File: src/rtl/led_pattern_gen.sv
// led_pattern_gen: N-LED running-light generator with rotate, bounce and bar-fill patterns,
// stepped by a clock divider whose period is TICK_DIV >> speed.
module led_pattern_gen #(
  parameter int N_LED    = 8,
  parameter int TICK_DIV = 25_000_000
) (
  input  logic             clk,
  input  logic             rst,
  input  logic             en,
  input  logic [1:0]       mode,
  input  logic [1:0]       speed,
  output logic [N_LED-1:0] led,
  output logic             step
);
  localparam int CW = $clog2(TICK_DIV);
  logic [CW-1:0]    cnt, lim;
  logic [1:0]       mode_q;
  logic             dir, nxt_dir;
  logic [N_LED-1:0] nxt_led;
  assign lim = CW'((TICK_DIV >> speed) - 1);
  // Bounce flips direction on the same step that lands on an end LED.
  always_comb begin
    nxt_led = mode_q == 2'd0 ? {led[N_LED-2:0], led[N_LED-1]} :
              mode_q == 2'd1 ? {led[0], led[N_LED-1:1]} :
              mode_q == 2'd2 ? (dir ? led >> 1 : led << 1) :
              &led ? '0 : {led[N_LED-2:0], 1'b1};
    nxt_dir = mode_q == 2'd2 ? (dir ? !led[1] : led[N_LED-2]) : dir;
  end
  always_ff @(posedge clk) begin
    if (rst || mode != mode_q) begin
      led    <= N_LED'(1);
      cnt    <= '0;
      dir    <= 1'b0;
      mode_q <= mode;
      step   <= 1'b0;
    end else if (en && cnt >= lim) begin
      cnt  <= '0;
      led  <= nxt_led;
      dir  <= nxt_dir;
      step <= 1'b1;
    end else begin
      cnt  <= en ? cnt + 1'b1 : cnt;
      step <= 1'b0;
    end
  end
endmodule

File: config.mk
export PLATFORM = asap7
export DESIGN_NAME = led_pattern_gen
export DESIGN_NICKNAME = d
export VERILOG_FILES = /design/src/rtl/led_pattern_gen.sv
export SDC_FILE = /design/constraint.sdc
export NUM_CORES = 1
export LEC_CHECK = 0
export BUFFER_PORTS_ARGS = -buffer_cell BUFx4_ASAP7_75t_R
export CORE_ASPECT_RATIO = 1.5
export CORE_MARGIN = 1.5
export CORE_UTILIZATION = 38
export CORNER = BC
export CTS_BUF_LIST = BUFx16f_ASAP7_75t_R
export CTS_CLUSTER_DIAMETER = 15
export DETAILED_ROUTE_END_ITERATION = 10
export PLACE_DENSITY = 0.64
export SLEW_MARGIN = 40
export SYNTH_ARGS = -nofsm -noshare
export SYNTH_HDL_FRONTEND = slang
export SYNTH_SLANG_ARGS = --single-unit
File: constraint.sdc
# times in ps, capacitances in fF
create_clock -name clk -period 280 [get_ports clk]
set_clock_uncertainty 5 [all_clocks]
set_input_delay 42 -clock clk [delete_from_list [all_inputs] [get_ports clk]]
set_output_delay 42 -clock clk [all_outputs]
set_load 2 [all_outputs]
==> results.json, run 1 <==
{
  "status": "complete, no violations",
  "grt_pass1_wl_um": 1070,
  "synth_comb_area_leader": "simple AND/OR/NAND/NOR gates",
  "finalHoldViolCount": 0,
  "worst-setup-path-type": "reg2reg",
  "cts_setup_buffers": 0,
  "remaining_drc_errors": 0,
  "path_cells": "OR2x2 -> OR5x1 -> OR2x2 -> OR4x1 -> OR5x1 -> XNOR2x1 -> AND3x2",
  "drv_cap": 0,
  "clock_latency_ps": 33,
  "antenna_cells": 0,
  "rows": 42,
  "start_kind": "register",
  "cp.arrival_ps": 273,
  "yosys.area_share.simple": 0.318,
  "p_per_area_nw_per_um2": 13100,
  "synth.avg_cell_area_um2": 0.128,
  "path_buf_inv": 0,
  "hold_class": "in2reg",
  "synthXorXnorAreaFrac": 0.102,
  "cts-resized-gates": 0,
  "power.leakage_nw": 25.5,
  "rsz0062_at_grt": "no",
  "portBuffers": 15,
  "wl_per_cell_um": 1.77,
  "fin_util": 0.452,
  "gp_congestion": 0.537,
  "yosys.cell_types.count": 34,
  "first_global_vias": 2317,
  "synth_cells": 261,
  "clkSinkCount": 37,
  "slew_headroom": 0.798,
  "yosys_warnings": 1,
  "cts_tree": "done",
  "clk_path_buf_depth": 2,
  "drt-vias-per-instance": 6.62,
  "area_delta_synth_final_pct": 17.1,
  "cts.clk_slew.worst_paths_ps": 9,
  "path_delay_family": "simple AND/OR/NAND/NOR gates",
  "grt.total_usage": 0.0531,
  "required_ps": 296,
  "worstPathMaxFanout": 6,
  "ios": 16,
  "dp_hpwl_um": 478,
  "synth_seq_cells": 37,
  "numCtsBuffers": 5,
  "hold_slack_ps": 10.1,
  "end_kind": "register",
  "ys_seq_area_frac": 0.324,
  "die_w_um": 10.6,
  "wirelength_um": 643,
  "overflow": 0,
  "drt_iter0_markers": 30,
  "syn-num-nets": 268,
  "htree_levels": 2,
  "layout-drive-gt1-share": 0.308,
  "worstMarginPinSlew_ps": 64.7,
  "finish.net_count": 285,
  "critPathSlowestCell": "DFFHQNx1",
  "synth_area_um2": 33.3,
  "fmax_mhz": 3900,
  "crit_path_max_incr_delay_ps": 45,
  "finalMaxSlewViolations": 0,
  "drtPass1Iterations": 3,
  "num_vias": 2402,
  "ant_nets": 0,
  "die-area_um2": 154,
  "fp.coreArea_um2": 86.3,
  "synth_compound_area_frac": 0.169,
  "cts_root_buf": "BUFx16f",
  "grt_max_degree": 23,
  "finalCritPeriodShare": 0.915,
  "postCtsHoldBufs": 0,
  "final-setup-viol-count": 0,
  "ir_drop_uv": 4330,
  "synth_fa_ha_area_frac": 0.00394,
  "initial_core_util": 0.386,
  "die_h_um": 14.5,
  "setup_tns_ps": 0,
  "min_period_ps": 256
}
synth_stat cells:
cell / n / share of area
OAI21x1: 6 / 0.021
AOI22x1: 2 / 0.0088
AO22x1: 7 / 0.028
AND3x2: 2 / 0.0061
BUFx2: 10 / 0.022
NAND2x1: 10 / 0.026
NOR2x1: 2 / 0.0053
OAI22x1: 7 / 0.031
AND3x1: 17 / 0.045
MAJx2: 1 / 0.0039
DFFHQNx1: 37 / 0.32
AO22x2: 1 / 0.0044
OR5x1: 6 / 0.021
XNOR2x1: 2 / 0.011
NOR3x1: 1 / 0.0048
XOR2x2: 9 / 0.043
BUFx3: 8 / 0.021
OR3x1: 24 / 0.063
OR4x1: 20 / 0.061
OR2x2: 6 / 0.016
AND4x1: 15 / 0.046
AO221x1: 1 / 0.0044
OA21x2: 5 / 0.015
OA211x2: 2 / 0.0070
INVx2: 2 / 0.0035
AOI211x1: 1 / 0.0053
AO33x2: 1 / 0.0044
AO211x2: 1 / 0.0070
AND2x2: 9 / 0.024
XNOR2x2: 10 / 0.048
BUFx4f: 2 / 0.0070
AO21x1: 10 / 0.026
INVx1: 23 / 0.030
AO31x2: 1 / 0.0070
layout by cell type, fill, tap and decap left out, drive strengths merged, types with 2 or more instances in the layout:
cell and n:
AOI22 2, NAND2 10, NOR2 2, AO21 10
AO22 8, OR3 24, BUF 36, OA211 2
XNOR2 12, OR5 6, OR2 6, XOR2 9
AND2 9, OAI22 7, AND4 15, INV 27
OAI21 6, AND3 19, DFFHQN 37, OA21 5
OR4 20
registers in the layout (all words and copies together) (netlist names):
signal	count
dir	1
mode_q	2
led	8
step	1
cnt	25
path summary, 6_finish.rpt:
path	slack [ps]	end	start	depth (start not counted)
max reg2reg	24	cnt[24]	cnt[1]	7
max	24	cnt[24]	cnt[1]	7
min reg2reg	43	dir	dir	2
min	10	mode_q[1]	mode[1]	1
logic make-up after synthesis:
group                    Yosys count
AO/OA/AOI/OAI                     45
AND/OR/NAND/NOR                  112
XOR/XNOR                          21
flip-flops                        37
adder cells (fa/ha/maj)            1
buffers and inverters             45
power breakdown:
part	switching, mW	internal (mW)
clock network	0.0869	0.196
logic	0.0157	0.0112
registers	0.00160	0.201
total	0.104	0.409
routing by layer:
metal,track usage,wire (µm),vias up
M7,0,0,-
M6,0,0,0
M5,0.0150,11,0
M4,0.0146,36,10
M3,0.121,365,89
M2,0.103,229,1329
M1,-,-,974
cell type report:
type / instances / area (µm²)
sequential: 37 / 10.8
tap: 84 / 2.45
clock inverter: 2 / 0.0875
clock buffer: 6 / 1.92
inverter: 25 / 1.12
multi-input combinational: 179 / 19.7
timing repair buffer: 30 / 2.90
fill: 436 / 47.3
per-stage QoR:
stage	total power [mW]	instance area, µm²	std cells	setup slack, ps
2_1_floorplan	0.229	33.3	261	29.8
3_3_place_gp	0.235	37.0	355	12.9
3_5_place_dp	0.235	37.0	355	13.1
4_1_cts	0.516	39.0	363	22.5
5_1_grt	0.522	39.0	363	16.8
6_report	0.513	39.0	363	23.7
No activity file was read; power rests on OpenSTA's default activity.
==> run 2, diff against run 1 <==
--- a/config.mk
+++ b/config.mk
@@ -5,7 +5,7 @@
 export SDC_FILE = /design/constraint.sdc
 export NUM_CORES = 1
 export LEC_CHECK = 0
-export BUFFER_PORTS_ARGS = -buffer_cell BUFx4_ASAP7_75t_R
+export BUFFER_PORTS_ARGS = -buffer_cell BUFx2_ASAP7_75t_R
 export CORE_ASPECT_RATIO = 1.5
 export CORE_MARGIN = 1.5
 export CORE_UTILIZATION = 38
@@ -14,6 +14,7 @@
 export CTS_CLUSTER_DIAMETER = 15
 export DETAILED_ROUTE_END_ITERATION = 10
 export PLACE_DENSITY = 0.64
+export RECOVER_POWER = 100
 export SLEW_MARGIN = 40
 export SYNTH_ARGS = -nofsm -noshare
 export SYNTH_HDL_FRONTEND = slang
==> run 2 against run 1 <==
Cell area decreased by 2.3%. Utilization decreased by 1.0 points. Via count shrank 0.42%. Non-clock buffer count shrank 1. Largest cell class unchanged. Critical path depth stayed put. First-iteration DRC count grew to 2.6 times the previous value.
==> results.json, run 2 (same netlist as run 1, synthesis figures left out) <==
{
  "num_vias": 2392,
  "initial_core_util": 0.386,
  "finalMaxSlewViolations": 0,
  "cts.clk_slew.worst_paths_ps": 8,
  "rows": 42,
  "clock_latency_ps": 32,
  "setup_tns_ps": 0,
  "layout_commonest_cell": "DFFHQNx1",
  "ir_drop_uv": 3930,
  "antenna_cells": 0,
  "wl_m4_um": 41,
  "first_global_vias": 2334,
  "pwr-share-comb": 0.055,
  "final_cell_mix": "DFFHQNx1, INVx1, OR3x1, OR4x1, BUFx2",
  "gp_congestion": 0.526,
  "dp_hpwl_um": 477,
  "pre_cts_ws_ps": 22.7,
  "remaining_drc_errors": 0,
  "drt_iter0_markers": 79,
  "overflow": 0,
  "sw_frac_of_total": 0.214,
  "fin_ws_ps": 27.0,
  "worstPathMaxFanout": 6,
  "clkPwrFrac": 0.522,
  "cts_tree": "done",
  "wl_per_cell_um": 1.76,
  "finalPower_mw": 0.480,
  "clkSinkCount": 37,
  "cts_root_buf": "BUFx16f",
  "cp.arrival_ps": 269,
  "die_h_um": 14.5,
  "clk_path_buf_depth": 2,
  "status": "complete, no violations",
  "rsz0062_at_grt": "no",
  "die_w_um": 10.6,
  "cts-resized-gates": 0,
  "grt_pass1_wl_um": 1080,
  "hold_class": "in2reg",
  "hold_slack_ps": 6.65,
  "cts_setup_buffers": 0,
  "reg_top3": "cnt (25), led (8), mode_q (2)",
  "grt.total_usage": 0.0535,
  "design_area_um2": 38.1,
  "area_delta_synth_final_pct": 14.4,
  "dp_cells": 354,
  "intPower_mw": 0.377,
  "drtPass1Iterations": 4,
  "finalCritPeriodShare": 0.904,
  "ant_nets": 0,
  "fp.coreArea_um2": 86.3,
  "die-area_um2": 154,
  "final-setup-viol-count": 0,
  "fmax_mhz": 3950,
  "required_ps": 296,
  "dpl_cell_area_um2": 36.4,
  "start_kind": "register",
  "wirelength_um": 638,
  "power.leakage_nw": 24.1,
  "p_per_area_nw_per_um2": 12600,
  "postCtsHoldBufs": 0,
  "numCtsBuffers": 5,
  "m3_length_um": 356,
  "fin_util": 0.442,
  "drt-vias-per-instance": 6.61,
  "seq_power_share": 0.423,
  "largest_reg_flops": 25,
  "finalHoldViolCount": 0,
  "ios": 16,
  "slew_headroom": 0.813,
  "p_sw_mw": 0.103,
  "end_kind": "register",
  "layout-drive-gt1-share": 0.306,
  "min_period_ps": 253,
  "wl_m2_um": 225,
  "worstMarginPinSlew_ps": 59.8,
  "finish.net_count": 284,
  "htree_levels": 2,
  "portBuffers": 15,
  "drv_cap": 0,
  "top_register": "cnt",
  "grt_max_degree": 19,
  "fin_cells": 362,
  "worst-setup-path-type": "reg2reg"
}
[run 2: power by group through the flow]
stage               combinational, mW  sequential [mW]  clock (mW)
floorplan                      0.0219            0.208           0
global placement               0.0262            0.207           0
detailed placement             0.0263            0.207           0
CTS                            0.0264            0.203       0.254
global route                   0.0276            0.203       0.260
finish                         0.0263            0.203       0.251
[run 2: final cells by class]
class | count | area, µm²
Clock buffer | 5 | 1.60
Clock inverter | 3 | 0.160
Fill cell | 460 | 48.2
Inverter | 25 | 1.12
Multi-Input combinational cell | 179 | 19.7
Sequential cell | 37 | 10.8
Tap cell | 84 | 2.45
Timing Repair Buffer | 29 | 2.27
[run 2: path summary, 6_finish.rpt]
kind / startpoint / end / slack (ps) / depth (start not counted)
max: cnt[2] / cnt[24] / 27 / 7
min: mode[1] / mode_q[1] / 7 / 1
min reg2reg: dir / dir / 41 / 2
max reg2reg: cnt[2] / cnt[24] / 27 / 7
[run 2: critical path, cell delays in order, from the launching register on]
cell and delay, ps:
DFFHQNx1 41, OR2x2 22, OR5x1 44, OR2x2 29, OR4x1 32, OR5x1 38, XNOR2x1 10, AND3x2 21
[run 2: metal layers]
| layer | part of all wire | global-route usage | up-vias |
|---|---|---|---|
| M1 | - | - | 971 |
| M2 | 0.35 | 0.103 | 1310 |
| M3 | 0.56 | 0.119 | 93 |
| M4 | 0.064 | 0.0164 | 18 |
| M5 | 0.024 | 0.0176 | 0 |
| M6 | 0 | 0 | 0 |
| M7 | 0 | 0 | - |
==> run 3, diff against run 2 <==
--- a/config.mk
+++ b/config.mk
@@ -14,7 +14,7 @@
 export CTS_CLUSTER_DIAMETER = 15
 export DETAILED_ROUTE_END_ITERATION = 10
 export PLACE_DENSITY = 0.64
-export RECOVER_POWER = 100
+export RECOVER_POWER = 50
 export SLEW_MARGIN = 40
 export SYNTH_ARGS = -nofsm -noshare
 export SYNTH_HDL_FRONTEND = slang
==> run 3 against run 2 <==
Critical path depth unchanged. Sequential share of layout area about the same. Cell count unchanged. Clock-buffer cell count unchanged. Non-clock buffer count unchanged. Combinational power about the same.
==> results.json, run 3 (same netlist as run 1, synthesis figures left out) <==
{
  "worstMarginPinSlew_ps": 59.8,
  "final_cell_mix": "DFFHQNx1, INVx1, OR3x1, OR4x1",
  "p_per_area_nw_per_um2": 12600,
  "hold_path.startpoint": "mode[1]",
  "drt-vias-per-instance": 6.61,
  "overflow": 0,
  "largest_reg_flops": 25,
  "postCtsHoldBufs": 0,
  "htree_levels": 2,
  "wl_per_cell_um": 1.76,
  "power.leakage_nw": 24.2,
  "numCtsBuffers": 5,
  "grt_pass1_wl_um": 1080,
  "finalMaxSlewViolations": 0,
  "end_kind": "register",
  "grt_max_degree": 19,
  "startpoint": "cnt[2]",
  "gp_congestion": 0.526,
  "seq_power_share": 0.423,
  "drv_cap": 0,
  "p_sw_mw": 0.103,
  "worst-setup-path-type": "reg2reg",
  "filler_cell_count": 460,
  "status": "complete, no violations",
  "finish.net_count": 284,
  "finalHoldViolCount": 0,
  "die_h_um": 14.5,
  "fmax_mhz": 3950,
  "remaining_drc_errors": 0,
  "dp_cells": 354,
  "rsz0062_at_grt": "no",
  "clkPwrFrac": 0.522,
  "pre_cts_ws_ps": 22.7,
  "top_register": "cnt",
  "initial_core_util": 0.386,
  "reg_top3": "cnt (25), led (8), mode_q (2)",
  "clock_latency_ps": 32,
  "cts_root_buf": "BUFx16f",
  "num_vias": 2392,
  "timing.rr.start": "cnt[2]",
  "setup_tns_ps": 0,
  "area_delta_synth_final_pct": 14.5,
  "sw_frac_of_total": 0.214,
  "fp.coreArea_um2": 86.3,
  "final-seq-area_um2": 10.8,
  "slew_headroom": 0.813,
  "start_kind": "register",
  "cts-resized-gates": 0,
  "finalCritPeriodShare": 0.904,
  "dp_hpwl_um": 477,
  "multiInputGateArea_um2": 19.7,
  "cp.arrival_ps": 269,
  "portBuffers": 15,
  "layout_commonest_cell": "DFFHQNx1",
  "clk_path_buf_depth": 2,
  "first_global_vias": 2334,
  "fin_cells": 362,
  "worstPathMaxFanout": 6,
  "drtPass1Iterations": 4,
  "intPower_mw": 0.377,
  "wirelength_um": 638,
  "final-setup-viol-count": 0,
  "pwr-share-comb": 0.055,
  "min_period_ps": 253,
  "die_w_um": 10.6,
  "required_ps": 296,
  "cts_tree": "done",
  "hold_class": "in2reg",
  "ios": 16,
  "ir_drop_uv": 3930,
  "layout-drive-gt1-share": 0.309,
  "cts_setup_buffers": 0,
  "ant_nets": 0,
  "clkSinkCount": 37,
  "grt.total_usage": 0.0535,
  "die-area_um2": 154,
  "antenna_cells": 0,
  "cts.clk_slew.worst_paths_ps": 8,
  "rows": 42,
  "fin_ws_ps": 27.0,
  "drt_iter0_markers": 79
}
-- run 3: per-stage QoR --
step | instance area (µm²) | power, mW | util | hold WS [ps]
final | 38.2 | 0.480 | 0.442 | 6.65
after global placement | 36.4 | 0.234 | 0.422 | 40.3
after floorplan | 33.3 | 0.229 | - | 38.6
after CTS | 38.2 | 0.483 | 0.442 | 5.77
after detailed placement | 36.4 | 0.234 | 0.422 | 40.3
after global routing | 38.2 | 0.490 | 0.442 | 4.52
-- run 3: worst paths after layout --
kind               end  slack [ps]  cells past startpoint
max            cnt[24]          27                      7
min          mode_q[1]           7                      1
max reg2reg    cnt[24]          27                      7
min reg2reg        dir          41                      2
-- run 3: per-layer routing --
| metal | GRT usage | vias to the layer above | part of all wire | wire length, µm |
|---|---|---|---|---|
| M7 | 0 | - | 0 | 0 |
| M1 | - | 971 | - | - |
| M5 | 0.0176 | 0 | 0.024 | 15 |
| M2 | 0.103 | 1310 | 0.35 | 225 |
| M4 | 0.0164 | 18 | 0.064 | 41 |
| M3 | 0.119 | 93 | 0.56 | 356 |
| M6 | 0 | 0 | 0 | 0 |
-- run 3: area by class of cell --
| class | count | share of cell area |
|---|---|---|
| multi-input cells | 179 | 0.517 |
| flip-flops and latches | 37 | 0.283 |
| repair buffers | 29 | 0.0600 |
| inverters | 25 | 0.0294 |
| clock buffers | 5 | 0.0420 |
| clock inverters | 3 | 0.00420 |
| well taps | 84 | 0.0642 |
-- run 3: power groups by stage --
stage               clock (mW)  sequential [mW]  combinational [mW]
floorplan                    0            0.208              0.0219
finish                   0.251            0.203              0.0263
global route             0.260            0.203              0.0276
global placement             0            0.207              0.0262
CTS                      0.254            0.203              0.0264
detailed placement           0            0.207              0.0263
-- run 3: worst max-delay path: stages (launching register included) --
cell and delay (ps):
DFFHQNx1 41, OR2x2 22, OR5x1 44, OR2x2 29
OR4x1 32, OR5x1 38, XNOR2x1 10, AND3x2 21
